--- config.mk ---
export PLATFORM = asap7
export DESIGN_NAME = instr_fetch_flat
export DESIGN_NICKNAME = d
export VERILOG_FILES = /design/src/rtl/instr_fetch_if.sv /design/src/rtl/instr_fetch.sv /design/src/flat_wrapper.sv
export SDC_FILE = /design/constraint.sdc
export NUM_CORES = 1
export LEC_CHECK = 0
export ABC_CLOCK_PERIOD_IN_PS = 260
export BUFFER_PORTS_ARGS = -buffer_cell BUFx2_ASAP7_75t_R
export CAP_MARGIN = 20
export CORE_MARGIN = 1
export CORE_UTILIZATION = 55
export CORNER = BC
export DETAILED_ROUTE_END_ITERATION = 8
export MAX_ROUTING_LAYER = M5
export PLACE_DENSITY = 0.87
export REMOVE_ABC_BUFFERS = 1
export SLEW_MARGIN = 10
export SYNTH_ARGS = -nofsm -noshare
export SYNTH_HDL_FRONTEND = slang
export SYNTH_SLANG_ARGS = --single-unit
--- constraint.sdc ---
# times in ps, capacitances in fF
create_clock -name Clk -period 260 [get_ports Clk]
set_clock_uncertainty 20 [all_clocks]
set_input_delay 39 -clock Clk [delete_from_list [all_inputs] [get_ports Clk]]
set_output_delay 39 -clock Clk [all_outputs]
set_load 1 [all_outputs]
--- src/rtl/instr_fetch_if.sv ---
// Instruction memory bus between the fetch unit (master) and instruction memory (slave).
// Latency: none of its own, signals only.
// Handshake: I_req is held with a stable I_addr until the slave returns a one-cycle I_ack with I_data.
interface instr_fetch_if #(
    parameter int ADDR_W  = 8,
    parameter int INSTR_W = 16
);
    logic [ADDR_W-1:0]  I_addr;
    logic               I_req;
    logic               I_ack;
    logic [INSTR_W-1:0] I_data;

    modport master (
        output I_addr,
        output I_req,
        input  I_ack,
        input  I_data
    );

    modport slave (
        input  I_addr,
        input  I_req,
        output I_ack,
        output I_data
    );
endinterface

--- src/rtl/instr_fetch.sv ---
// Instruction fetch front end: program counter, instruction memory requests,
// a one-entry prefetch buffer and the instruction register seen by the control unit.
// Latency: consume to next Pf_valid is 1 cycle plus memory wait cycles; reset release to
// first Pf_valid is 2 cycles with a zero-wait memory.
// Backpressure: an Id&PC_up arriving while the buffer is empty raises Stall until the
// outstanding fetch returns and IR is loaded directly from memory.
//
// Ports:
//   Clk, Reset          rising-edge clock, asynchronous active-high reset
//   PC_clr, PC_up, Id   control-unit strobes (clear / advance PC / load IR)
//   mem                 instruction memory bus (master side): I_addr, I_req, I_ack, I_data
//   IRdata              instruction register
//   PC                  address of the next instruction to be consumed
//   Pf_valid            prefetch buffer holds mem[PC]
//   Stall               Id accepted but IR not yet updated
//   Halted              only when FETCH_HALT_DETECT_EN is defined: a HALT (opcode 4'h5)
//                       was loaded into IR; only PC_clr or Reset leaves this state
module instr_fetch #(
    parameter int ADDR_W  = 8,
    parameter int INSTR_W = 16
) (
    input  logic               Clk,
    input  logic               Reset,
    input  logic               PC_clr,
    input  logic               PC_up,
    input  logic               Id,
    instr_fetch_if.master      mem,
    output logic [INSTR_W-1:0] IRdata,
    output logic [ADDR_W-1:0]  PC,
    output logic               Pf_valid,
    output logic               Stall
`ifdef FETCH_HALT_DETECT_EN
    ,
    output logic               Halted
`endif
);

`ifdef FETCH_HALT_DETECT_EN
    typedef enum logic [1:0] {S_CLR, S_REQ, S_FULL, S_HALT} state_t;
`else
    typedef enum logic [1:0] {S_CLR, S_REQ, S_FULL} state_t;
`endif

    state_t             state;
    logic [INSTR_W-1:0] pf_dat;   // prefetch buffer; valid exactly when Pf_valid=1
    logic               pending;  // Id&PC_up accepted while the buffer was empty
    logic               req;      // registered I_req
    logic               accept;   // Id&PC_up arriving this cycle with an empty buffer

`ifdef FETCH_HALT_DETECT_EN
    function automatic logic is_halt(input logic [INSTR_W-1:0] word);
        return word[INSTR_W-1 -: 4] == 4'h5;
    endfunction
`endif

    // A consume request that cannot be served from the buffer. Once pending is set,
    // further strobes are ignored until the IR load.
    always_comb begin
        accept = 1'b0;
        if (!PC_clr && !pending && Id && PC_up && (state == S_REQ || state == S_CLR)) begin
            accept = 1'b1;
        end
    end

    assign Stall      = pending | accept;
    assign mem.I_req  = req;
    assign mem.I_addr = req ? PC : '0;

    always_ff @(posedge Clk or posedge Reset) begin
        if (Reset) begin
            state    <= S_CLR;
            PC       <= '0;
            IRdata   <= '0;
            pf_dat   <= '0;
            Pf_valid <= 1'b0;
            pending  <= 1'b0;
            req      <= 1'b0;
`ifdef FETCH_HALT_DETECT_EN
            Halted   <= 1'b0;
`endif
        end else if (PC_clr) begin
            // Highest priority: any ack arriving in this cycle is dropped.
            state    <= S_CLR;
            PC       <= '0;
            IRdata   <= '0;
            Pf_valid <= 1'b0;
            pending  <= 1'b0;
            req      <= 1'b0;
`ifdef FETCH_HALT_DETECT_EN
            Halted   <= 1'b0;
`endif
        end else begin
            case (state)
                S_CLR: begin
                    // One idle cycle with I_req low, then start fetching mem[PC].
                    state <= S_REQ;
                    req   <= 1'b1;
                    if (accept) begin
                        pending <= 1'b1;
                    end
                end

                S_REQ: begin
                    if (mem.I_ack) begin
                        if (pending || accept) begin
                            // A consumer is waiting: bypass the buffer and keep
                            // requesting, now for the advanced PC.
                            IRdata  <= mem.I_data;
                            PC      <= PC + 1'b1;
                            pending <= 1'b0;
`ifdef FETCH_HALT_DETECT_EN
                            if (is_halt(mem.I_data)) begin
                                state  <= S_HALT;
                                req    <= 1'b0;
                                Halted <= 1'b1;
                            end
`endif
                        end else begin
                            pf_dat   <= mem.I_data;
                            Pf_valid <= 1'b1;
                            req      <= 1'b0;
                            state    <= S_FULL;
                        end
                    end else if (accept) begin
                        pending <= 1'b1;
                    end
                end

                S_FULL: begin
                    if (Id) begin
                        IRdata <= pf_dat;
                    end
                    if (PC_up) begin
                        PC       <= PC + 1'b1;
                        Pf_valid <= 1'b0;
                        req      <= 1'b1;
                        state    <= S_REQ;
                    end
`ifdef FETCH_HALT_DETECT_EN
                    // Overrides the refetch above: a loaded HALT freezes fetching.
                    if (Id && is_halt(pf_dat)) begin
                        Pf_valid <= 1'b0;
                        req      <= 1'b0;
                        Halted   <= 1'b1;
                        state    <= S_HALT;
                    end
`endif
                end

`ifdef FETCH_HALT_DETECT_EN
                S_HALT: begin
                    // Frozen until PC_clr or Reset.
                    req <= 1'b0;
                end
`endif

                default: begin
                    state <= S_CLR;
                    req   <= 1'b0;
                end
            endcase
        end
    end

endmodule

--- src/flat_wrapper.sv ---
// flat-port wrapper written by rule: the top's interface ports become plain ports
module instr_fetch_flat 
#(
    parameter int ADDR_W  = 8,
    parameter int INSTR_W = 16
)
  (Clk, Reset, PC_clr, PC_up, Id, IRdata, PC, Pf_valid, Stall, mem_I_addr, mem_I_req, mem_I_ack, mem_I_data);
  instr_fetch_if #(.ADDR_W(ADDR_W), .INSTR_W(INSTR_W)) mem_i ();
  input  logic Clk;
  input  logic Reset;
  input  logic PC_clr;
  input  logic PC_up;
  input  logic Id;
  output logic [INSTR_W-1:0] IRdata;
  output logic [ADDR_W-1:0] PC;
  output logic Pf_valid;
  output logic Stall;
  output wire logic [$bits(mem_i.I_addr)-1:0] mem_I_addr;
  output wire logic [$bits(mem_i.I_req)-1:0] mem_I_req;
  input wire logic [$bits(mem_i.I_ack)-1:0] mem_I_ack;
  input wire logic [$bits(mem_i.I_data)-1:0] mem_I_data;
  assign mem_I_addr = mem_i.I_addr;
  assign mem_I_req = mem_i.I_req;
  assign mem_i.I_ack = mem_I_ack;
  assign mem_i.I_data = mem_I_data;
  instr_fetch #(.ADDR_W(ADDR_W), .INSTR_W(INSTR_W)) u_core (.Clk(Clk), .Reset(Reset), .PC_clr(PC_clr), .PC_up(PC_up), .Id(Id), .mem(mem_i), .IRdata(IRdata), .PC(PC), .Pf_valid(Pf_valid), .Stall(Stall));
endmodule
--- asap7_excerpts/config.mk ---
# From asap7/config.mk (excerpt)
# A value set with ?= is a default, which the design's own settings replace.
export DONT_USE_CELLS          = *x1p*_ASAP7* *xp*_ASAP7*
export DONT_USE_CELLS          += SDF* ICG*
export MIN_ROUTING_LAYER       ?= M2
export MIN_CLK_ROUTING_LAYER   ?= M4
export MAX_ROUTING_LAYER       ?= M7
--- asap7_excerpts/tech.lef ---
# From asap7/lef/asap7_tech_1x_201209.lef (excerpt)
LAYER M1
  TYPE ROUTING ;
  DIRECTION VERTICAL ;
  PITCH 0.036 ;
  WIDTH 0.018 ;
END M1
LAYER M2
  TYPE ROUTING ;
  DIRECTION HORIZONTAL ;
  WIDTH 0.018 ;
  PITCH 0.045 0.036 ;
END M2
LAYER M3
  TYPE ROUTING ;
  DIRECTION VERTICAL ;
  PITCH 0.036 ;
  WIDTH 0.018 ;
END M3
LAYER M4
  TYPE ROUTING ;
  DIRECTION HORIZONTAL ;
  PITCH 0.048 ;
  WIDTH 0.024 ;
END M4
LAYER M5
  TYPE ROUTING ;
  DIRECTION VERTICAL ;
  PITCH 0.048 ;
  WIDTH 0.024 ;
END M5
LAYER M6
  TYPE ROUTING ;
  DIRECTION HORIZONTAL ;
  PITCH 0.064 ;
  WIDTH 0.032 ;
END M6
LAYER M7
  TYPE ROUTING ;
  DIRECTION VERTICAL ;
  PITCH 0.064 ;
  WIDTH 0.032 ;
  TYPE ROUTING ;
  DIRECTION VERTICAL ;
END M7
# From asap7/lef/asap7sc7p5t_28_R_1x_220121a.lef (excerpt)
SITE asap7sc7p5t
  CLASS CORE ;
  SIZE 0.054 BY 0.270 ;
END asap7sc7p5t
--- asap7_excerpts/setRC.tcl ---
# From asap7/setRC.tcl (excerpt)
# kohm/um and fF/um, for estimates until the routed wires are extracted.
set_layer_rc -layer M2 -resistance 4.62311E-02 -capacitance 1.84542E-01
set_layer_rc -layer M3 -resistance 3.63251E-02 -capacitance 1.53955E-01
set_layer_rc -layer M4 -resistance 2.03083E-02 -capacitance 1.89434E-01
set_layer_rc -layer M5 -resistance 1.93005E-02 -capacitance 1.71593E-01
set_layer_rc -layer M6 -resistance 1.18619E-02 -capacitance 1.76146E-01
set_layer_rc -layer M7 -resistance 1.25311E-02 -capacitance 1.47030E-01
set_wire_rc -signal -resistance 3.23151E-02 -capacitance 1.73323E-01
set_wire_rc -clock -resistance 5.13971E-02 -capacitance 1.44549E-01
--- asap7_excerpts/cells.lib ---
/* Excerpt of the cell library that the flow read, with its values unchanged. Cells: for some kinds
   of gate, the type with the most instances after synthesis (run 1). Some cells of the worst setup
   path after synthesis (run 1) are included. Some of that path's arcs have their delay table, in
   full. Further tables are examples, with their first few index points only. All files have the
   units and conditions of the first. Other cells, attributes and tables are omitted. */
/* asap7/lib/NLDM/asap7sc7p5t_INVBUF_RVT_FF_nldm_220122.lib.gz */
library (asap7sc7p5t_INVBUF_RVT_FF_nldm_211120) {
  delay_model : table_lookup;
  capacitive_load_unit (1,ff);
  leakage_power_unit : "1pW";
  time_unit : "1ps";
  voltage_unit : "1V";
  input_threshold_pct_fall : 50;
  input_threshold_pct_rise : 50;
  nom_temperature : 0;
  nom_voltage : 0.77;
  output_threshold_pct_fall : 50;
  output_threshold_pct_rise : 50;
  slew_lower_threshold_pct_fall : 10;
  slew_lower_threshold_pct_rise : 10;
  slew_upper_threshold_pct_fall : 90;
  slew_upper_threshold_pct_rise : 90;
  operating_conditions (PVT_0P77V_0C) {
    process : 1;
    temperature : 0;
    voltage : 0.77;
  }
  lu_table_template (delay_template_7x7_x1) {
    variable_1 : input_net_transition;
    variable_2 : total_output_net_capacitance;
  }
  cell (BUFx3_ASAP7_75t_R) {
    area : 0.08748;
    pin (Y) {
      direction : output;
      function : "A";
      timing () {
        related_pin : "A";
        timing_sense : positive_unate;
        timing_type : combinational;
        cell_fall (delay_template_7x7_x1) {
          index_1 ("5, 10, 20, 40, 80, 160, 320");
          index_2 ("1.44, 2.88, 5.76, 11.52, 23.04, 46.08, 92.16");
          values ( \
            "12.1753, 13.7857, 16.5021, 21.2998, 30.376, 48.2728, 83.9723", \
            "13.7892, 15.4008, 18.1104, 22.91, 31.9999, 49.9048, 85.5989", \
            "16.8735, 18.4813, 21.196, 26.0084, 35.091, 52.977, 88.6855", \
            "21.4569, 23.1935, 26.0286, 30.9357, 40.0614, 57.9568, 93.6266", \
            "27.9178, 29.7985, 32.795, 37.8172, 47.0131, 64.9496, 100.498", \
            "36.7644, 38.8452, 42.1467, 47.4446, 56.6964, 74.5096, 110.114", \
            "49.6091, 51.953, 55.6697, 61.3955, 71.0156, 88.8578, 124.479" \
          );
        }
      }
    }
    pin (A) {
      direction : input;
      capacitance : 0.693513;
    }
  }
  cell (INVx1_ASAP7_75t_R) {
    area : 0.04374;
    leakage_power () {
      value : 32.6162;
    }
    pin (Y) {
      direction : output;
      function : "!A";
    }
    pin (A) {
      direction : input;
      capacitance : 0.683716;
    }
  }
}
/* asap7/lib/NLDM/asap7sc7p5t_SIMPLE_RVT_FF_nldm_211120.lib.gz */
library (asap7sc7p5t_SIMPLE_RVT_FF_nldm_250407) {
  cell (NOR2x1_ASAP7_75t_R) {
    area : 0.08748;
    cell_leakage_power : 45.8729;
    leakage_power () {
      value : 45.8729;
    }
    pin (Y) {
      direction : output;
      function : "(!A * !B)";
    }
    pin (A) {
      direction : input;
      capacitance : 1.08944;
    }
    pin (B) {
      direction : input;
      capacitance : 1.10419;
    }
  }
}
/* asap7/lib/NLDM/asap7sc7p5t_SEQ_RVT_FF_nldm_220123.lib */
library (asap7sc7p5t_SEQ_RVT_FF_nldm_220123) {
  lu_table_template (delay_template_7x7) {
    variable_1 : input_net_transition;
    variable_2 : total_output_net_capacitance;
  }
  power_lut_template (passive_power_template_7x1) {
    variable_1 : input_transition_time;
  }
  cell (DFFASRHQNx1_ASAP7_75t_R) {
    area : 0.37908;
    leakage_power () {
      value : 190.671;
    }
    pin (QN) {
      direction : output;
      function : "IQN";
      timing () {
        related_pin : "CLK";
        timing_sense : non_unate;
        timing_type : rising_edge;
        cell_rise (delay_template_7x7) {
          index_1 ("5, 10, 20, 40, 80, 160, 320");
          index_2 ("0.72, 1.44, 2.88, 5.76, 11.52, 23.04, 46.08");
          values ( \
            "36.9439, 40.4758, 46.3054, 55.9834, 72.4464, 103.23, 163.707", \
            "38.459, 42.001, 47.8334, 57.5094, 74.0094, 104.727, 165.441", \
            "41.1668, 44.7092, 50.5411, 60.2201, 76.7139, 107.432, 168.159", \
            "45.1073, 48.6359, 54.4694, 64.1477, 80.6348, 111.372, 172.001", \
            "50.24, 53.786, 59.6159, 69.2883, 85.7843, 116.456, 177.253", \
            "56.9003, 60.432, 66.263, 75.9417, 92.3965, 123.158, 183.723", \
            "64.9872, 68.507, 74.3301, 83.9773, 100.474, 131.281, 191.669" \
          );
        }
      }
    }
    pin (CLK) {
      direction : input;
      capacitance : 0.503152;
      internal_power () {
        when : "(!D * !RESETN * !SETN * !QN)";
        rise_power (passive_power_template_7x1) {
          index_1 ("5, 10, 20");
          values ( \
            "0.3345, 0.32966, 0.324972" \
          );
        }
      }
    }
    pin (D) {
      direction : input;
      capacitance : 0.623429;
    }
    pin (RESETN) {
      direction : input;
      capacitance : 0.802909;
    }
    pin (SETN) {
      direction : input;
      capacitance : 1.16446;
    }
    ff (IQN,IQNN) {
      clear : "!SETN";
      clocked_on : "CLK";
      next_state : "!D";
      preset : "!RESETN";
    }
  }
}
# Use of the excerpt's cells after synthesis (run 1)
synth_cells_by_type:
  columns: ["lib_cell", "count", "area_um2"]
  rows:
  - ["INVx1", 46, 2.012]
  - ["DFFASRHQNx1", 44, 16.680]
  - ["NOR2x1", 27, 2.362]
  - ["BUFx3", 5, 0.437]
  - ["other types (23)", 118, 12.874]
  - ["total", 240, 34.365]

# Slew, load and delay along the worst setup path after synthesis (run 1)
# No wires, ideal clock.
synth_path_start:
  kind: "reg-to-reg"
  launch_clock_arrival_ps: 0.0
synth_path_arcs:
  columns: ["lib_cell", "arc", "edge_in_out", "in_slew_ps", "output_load_fF", "cell_delay_ps", "out_arrival_ps"]
  rows:
  - ["DFFASRHQNx1", "CLK to QN", "rise to rise", 0.0, 4.73, 51.0, 51.0]
  - ["INVx1", "A to Y", "rise to fall", 38.0, 3.10, 18.9, 69.9]
  - ["OR3x1", "A to Y", "fall to fall", 23.5, 1.29, 24.9, 94.8]
  - ["OR3x1", "C to Y", "fall to fall", 11.6, 0.69, 20.8, 115.6]
  - ["BUFx3", "A to Y", "fall to fall", 8.5, 5.96, 17.8, 133.4]
  - ["BUFx3", "A to Y", "fall to fall", 13.1, 7.78, 20.7, 154.2]
  - ["NAND2x1", "B to Y", "fall to rise", 16.1, 0.64, 8.9, 163.0]
  - ["OA21x2", "B to Y", "rise to rise", 12.5, 0.62, 16.1, 179.2]
synth_path_end:
  arrival_time_ps: 179.2
  t_required_ps: 225.4
  slack_ps: 46.2

==> flow_metrics.env, run 1 <==
export IMPL_dpl_hpwl_um=460
export IMPL_first_iter_violations=49
export IMPL_vias=2457
export IMPL_avgRoutedWirePerCell_um=1.48
export IMPL_period_share=0.889
export IMPL_path_clk_slew_ps=30
export IMPL_design_power_total_uw=593
export IMPL_p_sw_uw=194
export IMPL_initial_core_util=0.581
export IMPL_swShare=0.327
export IMPL_gp_congestion=0.549
export IMPL_cts_max_level=2
export IMPL_yosysWarnings=1
export IMPL_worst_path_max_fanout=33
export IMPL_synth_distinct_cells=27
export IMPL_m2Wirelength_um=208
export IMPL_design_area_um2=43.0
export IMPL_p_seq_frac=0.479
export IMPL_worstMarginPinSlew_ps=110
export IMPL_post_cts_resized=0
export IMPL_cp_required_ps=268
export IMPL_viasPerCell=5.93
export IMPL_finalSetupViolations=0
export IMPL_cts_tree="built"
export IMPL_port_buffers=56
export IMPL_synth_ff_latch_count=44
export IMPL_die_h_um=9.90
export IMPL_root_buffer="BUFx2"
export IMPL_arrival_ps=239
export IMPL_multi_input_area_um2=13.6
export IMPL_relSlewSlack=0.658
export IMPL_row_count=28
export IMPL_clock_sinks=44
export IMPL_internal_power_uw=399
export IMPL_drive_above_1_share=0.380
export IMPL_cts_made_buffers=5
export IMPL_m3_length_um=323
export IMPL_cts_max_path_buffers=2
export IMPL_end_kind="register"
export IMPL_start_kind="register"
export IMPL_syn_area_um2=34.4
export IMPL_timing_final_ws_setup_ps=28.8
export IMPL_status="complete, no violations"
export IMPL_syn_inst=240
export IMPL_pwr_share_clk=0.238
export IMPL_m4_length_um=55
export IMPL_rsz0062_at_grt="false"
export IMPL_power_leakage_uw=0.0191
export IMPL_die_w_um=9.90
export IMPL_hold_viol=0
export IMPL_layout_min_cycle_time_ps=231
export IMPL_drt_pass1_iter_count=4
export IMPL_core_um2=59.2
export IMPL_placed_area_um2=40.8
export IMPL_antenna_left=0
export IMPL_syn_to_final_growth_pct=25.1
export IMPL_grt_pass1_vias=2280
export IMPL_wl_um=611
export IMPL_synth_avg_cell_area_um2=0.143
export IMPL_drc_errors=0
export IMPL_grt_start_max_net_pins=34
export IMPL_grt_usage=0.105
export IMPL_holdWs_ps=2.69
export IMPL_layout_area_seq_um2=16.7
export IMPL_grt_overflow_total=0
export IMPL_pwr_share_comb=0.283
export IMPL_n_fill_cell=292
export IMPL_ios=57
export IMPL_critPathKind="reg -> reg"
export IMPL_maxSlewViolCount=0
export IMPL_power_density_nw_per_um2=13800
export IMPL_drv_cap=0
export IMPL_nets=379
export IMPL_dp_slack_ps=40.8
export IMPL_diodes=0
export IMPL_fin_tns_setup_ps=0
export IMPL_min_path_type="in -> reg"
export IMPL_grt_pass1_wl_um=1030
export IMPL_fmax_ghz=4.32
export IMPL_ir_worst_vdd_mv=4.24
export IMPL_clk_latency_ps=41
export IMPL_r2r_slack_ps=29
export IMPL_synth_seq_area_share=0.485
export IMPL_dieArea_um2=98.1
[path summary, 6_finish.rpt]
kind | startpoint | to | depth (start not counted)
max | u_core.state[1] | u_core.pf_dat[1] | 6
min | mem_I_data[7] | u_core.pf_dat[7] | 3
max reg2reg | u_core.state[1] | u_core.pf_dat[1] | 6
min reg2reg | u_core.pf_dat[5] | u_core.pf_dat[5] | 2
max in group asynchronous | Reset | u_core.IRdata[9] | 4
min in group asynchronous | Reset | u_core.IRdata[11] | 3
[flip-flops by register name, summed over array words and instances (netlist names)]
register,cells
u_core.pending,1
u_core.pf_dat,16
u_core.PC,8
u_core.state,2
u_core.IRdata,16
u_core.Pf_valid,1
[critical path, stage by stage (launching register included)]
cell and delay (ps):
DFFASRHQNx1 60, INVx1 21, OR3x1 26, OR3x1 24
BUFx6f 21, NAND2x1 15, OA21x2 17
[metrics by stage]
step,std cells,utilization
3_5_place_dp,386,0.689
3_3_place_gp,386,0.689
2_1_floorplan,268,-
6_report,414,0.726
4_1_cts,413,0.725
5_1_grt,414,0.726
[metal layers]
layer,vias to the layer above,global-route usage,share of wire
M1,957,-,-
M2,1297,0.176,0.34
M3,163,0.165,0.53
M4,40,0.0207,0.090
M5,0,0.0301,0.039
M6,0,-,0
M7,-,-,0
[cells in the mapped netlist]
cell type     n  area (um2)
AO21x1        4       0.350
AO21x2       14        1.43
INVx1        46        2.01
OAI21x1       8       0.933
AND2x4        1       0.146
AO22x1       16        2.10
AOI21x1       1       0.117
DFFASRHQNx1  44        16.7
OR2x2         2       0.175
OA211x2       6       0.700
NOR2x1       27        2.36
INVx2         1      0.0583
INVx4         1      0.0875
AND3x1        5       0.437
TIEHIx1       1      0.0437
OA21x2       18        1.84
BUFx3         5       0.437
OR4x1         1       0.102
AO31x2        2       0.467
AND2x2        1      0.0875
NOR3x1        1       0.160
BUFx2         4       0.292
BUFx6f        4       0.583
OR3x1         8       0.700
BUFx12f       2       0.525
NAND2x1      16        1.40
AO221x1       1       0.146
[logic make-up after synthesis]
group | count (synthesis) | share of synthesized area
flops | 44 | 0.485
compound gates | 70 | 0.235
buf+inv | 63 | 0.116
simple gates | 62 | 0.162
other cells | 1 | 0.00127
[power by group through the flow]
stage                     clock (uW)  sequential [uW]  combinational (uW)
after floorplan                    0              288                 121
after global placement             0              289                 158
after detailed placement           0              290                 161
after CTS                        143              284                 167
after global routing             150              287                 176
final                            141              284                 168
[cell type report]
| type | instances | area share |
|---|---|---|
| Sequential cell | 44 | 0.388 |
| Inverter | 48 | 0.0502 |
| Clock buffer | 6 | 0.0139 |
| Timing Repair Buffer | 82 | 0.144 |
| Tap cell | 56 | 0.0380 |
| Clock inverter | 2 | 0.00373 |
| Multi-Input combinational cell | 132 | 0.318 |
| Tie cell | 44 | 0.0448 |
[timing repair]
| item | in CTS | in global routing |
|---|---|---|
| hold endpoints to repair | 27 | 1 |
| setup buffers | 0 | 0 |
| hold buffers | 19 | 1 |
[layout by cell type, fill, tap and decap left out]
cell          n
AO21x2       14
INVx2         1
INVx3         1
NOR2x1       27
AO31x2        2
OA21x2       18
AND2x4        1
BUFx6f        2
OR3x1         8
TIEHIx1      44
DFFASRHQNx1  44
NOR3x1        1
BUFx2        81
INVx1        46
AOI21x1       1
BUFx12        1
AO21x1        4
OR4x1         1
AO22x1       16
OA211x2       6
BUFx3         4
INVx4         2
OR2x2         2
AO221x1       1
OAI21x1       8
AND2x2        1
AND3x1        5
NAND2x1      16
No activity file was read; power rests on OpenSTA's default activity.
==> inputs of run 2 (changes only) <==
CELL_PAD_IN_SITES_DETAIL_PLACEMENT = 2   (was default)
CELL_PAD_IN_SITES_GLOBAL_PLACEMENT = 2   (was default)
CORE_UTILIZATION = 36   (was 55)
==> flow_metrics.env, run 2 (synthesis gave the netlist of run 1 again) <==
export IMPL_fmax_ghz=4.31
export IMPL_root_buffer="BUFx2"
export IMPL_die_h_um=11.8
export IMPL_cts_tree="built"
export IMPL_layout_cells_non_filler=427
export IMPL_cts_max_level=2
export IMPL_grt_overflow_total=0
export IMPL_swShare=0.329
export IMPL_placed_area_um2=41.0
export IMPL_power_density_nw_per_um2=13800
export IMPL_reg_top3="u_core.IRdata: 16 flops, u_core.pf_dat: 16 flops, u_core.PC: 8 flops"
export IMPL_drt_pass1_iter_count=3
export IMPL_vias=2481
export IMPL_maxSlewViolCount=0
export IMPL_viasPerCell=5.81
export IMPL_p_seq_frac=0.476
export IMPL_row_count=35
export IMPL_end_kind="register"
export IMPL_ios=57
export IMPL_core_um2=91.9
export IMPL_dieArea_um2=139
export IMPL_worstMarginPinSlew_ps=109
export IMPL_arrival_ps=241
export IMPL_die_w_um=11.8
export IMPL_clk_latency_ps=41
export IMPL_multi_input_area_um2=13.6
export IMPL_design_area_um2=43.2
export IMPL_final_common_cell="BUFx2"
export IMPL_internal_power_uw=400
export IMPL_min_path_type="in -> async"
export IMPL_drive_above_1_share=0.378
export IMPL_syn_to_final_growth_pct=25.8
export IMPL_grt_pass1_wl_um=1200
export IMPL_cts_made_buffers=5
export IMPL_antenna_left=0
export IMPL_layout_area_seq_um2=16.7
export IMPL_period_share=0.891
export IMPL_worst_path_max_fanout=22
export IMPL_avgRoutedWirePerCell_um=1.76
export IMPL_diodes=0
export IMPL_layout_min_cycle_time_ps=232
export IMPL_wl_um=753
export IMPL_status="finished with violations"
export IMPL_ir_worst_vdd_mv=3.50
export IMPL_final_cell_mix="BUFx2, INVx1, DFFASRHQNx1, TIEHIx1, NOR2x1"
export IMPL_grt_pass1_vias=2457
export IMPL_relSlewSlack=0.659
export IMPL_gp_congestion=0.529
export IMPL_path_clk_slew_ps=30
export IMPL_drv_cap=0
export IMPL_cts_max_path_buffers=2
export IMPL_grt_usage=0.0886
export IMPL_n_fill_cell=648
export IMPL_pwr_share_comb=0.281
export IMPL_ctsHoldBuffers=18
export IMPL_power_leakage_uw=0.0189
export IMPL_dp_cells=399
export IMPL_critPathKind="reg -> reg"
export IMPL_port_buffers=56
export IMPL_violations="hold timing"
export IMPL_nets=378
export IMPL_hold_viol=1
export IMPL_grt_start_max_net_pins=45
export IMPL_rsz0062_at_grt="false"
export IMPL_pwr_share_clk=0.243
export IMPL_start_kind="register"
export IMPL_drc_errors=0
export IMPL_dpl_hpwl_um=527
export IMPL_cp_required_ps=269
export IMPL_initial_core_util=0.374
export IMPL_finalSetupViolations=0
export IMPL_first_iter_violations=69
export IMPL_holdWs_ps=-0.858
export IMPL_clock_sinks=44
export IMPL_p_sw_uw=196
export IMPL_cts_setup_buffers=0
export IMPL_post_cts_resized=0
==> run 2: cell types whose count changed in the layout (fill, tap and decap cells not counted) <==
cell / change
BUFx2: +1
BUFx6f: -1
INVx4: -1
==> run 2: layout make-up <==
cell class	count	area share
Clock inverter	1	0.00169
Sequential cell	44	0.386
Tap cell	70	0.0472
Inverter	48	0.0499
Tie cell	44	0.0445
Timing Repair Buffer	81	0.140
Multi-Input combinational cell	132	0.316
Clock buffer	7	0.0155
==> run 2: critical path: stages, from the launching register on <==
cell         delay, ps
DFFASRHQNx1         61
INVx1               21
OR3x1               27
OR3x1               24
BUFx3               30
NAND2x1             15
OA21x2              17
==> run 2: per-stage QoR <==
step	setup TNS (ps)	util	setup slack, ps	hold slack, ps	total power [uW]
after floorplan	-550	-	-19.1	14.3	408
after global placement	0	0.447	37.2	27.7	447
after detailed placement	0	0.447	34.5	28.2	452
after CTS	0	0.469	30.0	1.22	600
after global routing	0	0.471	21.7	0.222	618
final	0	0.471	28.2	-0.858	596
==> run 2: final timing paths <==
| kind | startpoint | endpoint | slack [ps] | cells after the start |
|---|---|---|---|---|
| max reg2reg | u_core.state[1] | u_core.pf_dat[9] | 28 | 6 |
| max | u_core.state[1] | u_core.pf_dat[9] | 28 | 6 |
| max in group asynchronous | Reset | u_core.IRdata[13] | 187 | 3 |
| min | Reset | u_core.IRdata[10] | -0.9 | 3 |
| min reg2reg | u_core.pf_dat[13] | u_core.pf_dat[13] | 29 | 2 |
| min in group Clk | mem_I_data[0] | u_core.pf_dat[0] | 2 | 3 |
==> run 2: layer usage <==
metal  wire, um  up-vias  global-route usage
M7            0        -                   -
M6            0        0                   -
M5           31        0              0.0230
M4           39       35              0.0184
M3          374       84               0.139
M2          308     1407               0.151
M1            -      955                   -
==> run 2: power groups by stage <==
stage	clock (uW)	sequential [uW]	combinational, uW
6_report	145	284	168
5_1_grt	154	287	177
4_1_cts	148	284	168
3_5_place_dp	0	290	161
3_3_place_gp	0	289	158
2_1_floorplan	0	288	121
==> inputs of run 3 (changes only) <==
CORE_UTILIZATION = 37   (was 36)
CTS_BUF_LIST = BUFx8_ASAP7_75t_R   (was default)
PLACE_DENSITY = 0.89   (was 0.87)
==> flow_metrics.env, run 3 (synthesis gave the netlist of run 1 again) <==
export IMPL_status="complete, no violations"
export IMPL_grt_usage=0.0899
export IMPL_m2Wirelength_um=303
export IMPL_ios=57
export IMPL_reg2reg_from="u_core.state[0]"
export IMPL_dieArea_um2=135
export IMPL_viasPerCell=5.91
export IMPL_post_cts_resized=0
export IMPL_final_cell_mix="BUFx2, INVx1, DFFASRHQNx1, TIEHIx1, NOR2x1"
export IMPL_worst_path_max_fanout=16
export IMPL_cts_max_path_buffers=2
export IMPL_worstHoldStart="PC_up"
export IMPL_drc_errors=0
export IMPL_timing_final_ws_setup_ps=32.0
export IMPL_die_w_um=11.6
export IMPL_dp_cells=399
export IMPL_slowest_stage="DFFASRHQNx1"
export IMPL_grt_overflow_total=0
export IMPL_final_common_cell="BUFx2"
export IMPL_relSlewSlack=0.674
export IMPL_holdPathEnd="u_core.state[1]"
export IMPL_layout_cells_non_filler=424
export IMPL_rsz0062_at_grt="false"
export IMPL_ff2ff_path_depth=5
export IMPL_clk_latency_ps=37
export IMPL_arrival_ps=231
export IMPL_cts_max_level=2
export IMPL_cts_tree="built"
export IMPL_cts_made_buffers=5
export IMPL_root_buffer="BUFx8"
export IMPL_maxSlewViolCount=0
export IMPL_fmax_ghz=4.39
export IMPL_ir_worst_vdd_mv=3.34
export IMPL_r2r_slack_ps=32
export IMPL_min_path_type="in -> reg"
export IMPL_dp_slack_ps=35.4
export IMPL_crit_buf_inv=1
export IMPL_grt_pass1_vias=2541
export IMPL_m3_length_um=372
export IMPL_power_density_nw_per_um2=14800
export IMPL_diodes=0
export IMPL_dpl_hpwl_um=545
export IMPL_slowest_delay_ps=57
export IMPL_core_um2=90.3
export IMPL_utilization=0.482
export IMPL_power_leakage_uw=0.0194
export IMPL_initial_core_util=0.380
export IMPL_end_kind="register"
export IMPL_finalSetupViolations=0
export IMPL_worstHoldPathCells=3
export IMPL_gp_congestion=0.540
export IMPL_port_buffers=56
export IMPL_drv_cap=0
export IMPL_first_iter_violations=71
export IMPL_antenna_left=0
export IMPL_path_clk_slew_ps=13
export IMPL_worstMarginPinSlew_ps=104
export IMPL_wl_um=746
export IMPL_row_count=35
export IMPL_grt_pass1_wl_um=1220
export IMPL_design_power_total_uw=643
export IMPL_start_kind="register"
export IMPL_grt_start_max_net_pins=34
export IMPL_reg_top3="u_core.IRdata: 16 flops, u_core.pf_dat: 16 flops, u_core.PC: 8 flops"
export IMPL_crit_family="compound AO/OA/AOI/OAI gates"
export IMPL_syn_to_final_growth_pct=26.8
export IMPL_vias=2506
export IMPL_crit_chain="BUFx6f -> AO31x2 -> AOI21x1 -> OR3x1 -> AND3x1"
export IMPL_drive_above_1_share=0.367
export IMPL_layout_min_cycle_time_ps=228
export IMPL_critPathKind="reg -> reg"
export IMPL_nets=375
export IMPL_avgRoutedWirePerCell_um=1.76
export IMPL_reg2reg_to="u_core.PC[7]"
export IMPL_hold_viol=0
export IMPL_clock_sinks=44
export IMPL_period_share=0.877
export IMPL_m4_length_um=47
export IMPL_cp_required_ps=263
export IMPL_die_h_um=11.6
export IMPL_drt_pass1_iter_count=2
-- run 3: where the power goes --
group          internal (uW)  switching [uW]
Combinational           91.1            78.8
Sequential               252            32.9
Clock                    106            82.1
Total                    449             194
-- run 3: stage by stage --
step	cell area [um2]	setup TNS, ps	hold slack, ps
after CTS	43.6	0	3.19
after global routing	43.6	0	2.90
after floorplan	34.4	-550	14.3
after global placement	41.2	0	27.6
final	43.6	0	3.10
after detailed placement	41.2	0	28.2
-- run 3: repair_timing --
item	4_1_cts	5_1_grt
hold buffers	17	0
setup buffers	0	0
endpoints found under the hold margin	17	0
-- run 3: worst max path at each step --
stage	depth (start not counted)	endpoint	start
final	5	u_core.PC[7]	u_core.state[0]
after detailed placement	7	u_core.IRdata[12]	PC_clr
after global placement	5	u_core.PC[7]	u_core.state[0]
after CTS	5	u_core.PC[7]	u_core.state[0]
after global routing	5	u_core.PC[7]	u_core.state[0]
after floorplan	4	u_core.pf_dat[0]	u_core.state[0]
-- run 3: tightest hold or removal path: stages --
cell and delay (ps):
BUFx2 10, BUFx2 16, OAI21x1 7
-- run 3: metal layers --
metal  share of wire  vias to the layer above  global-route usage
M1                 -                      949                   -
M2              0.41                     1410               0.150
M3              0.50                      117               0.147
M4             0.063                       30              0.0201
M5             0.031                        0              0.0181
M6                 0                        0                   -
M7                 0                        -                   -
-- run 3: area by class of cell --
type	count	area, um2
fillers	612	46.7
flip-flops and latches	44	16.7
multi-input cells	132	13.6
repair buffers	78	5.99
inverters	48	2.16
well taps	70	2.04
tie cells	44	1.92
clock buffers	6	1.05
clock inverters	2	0.0875
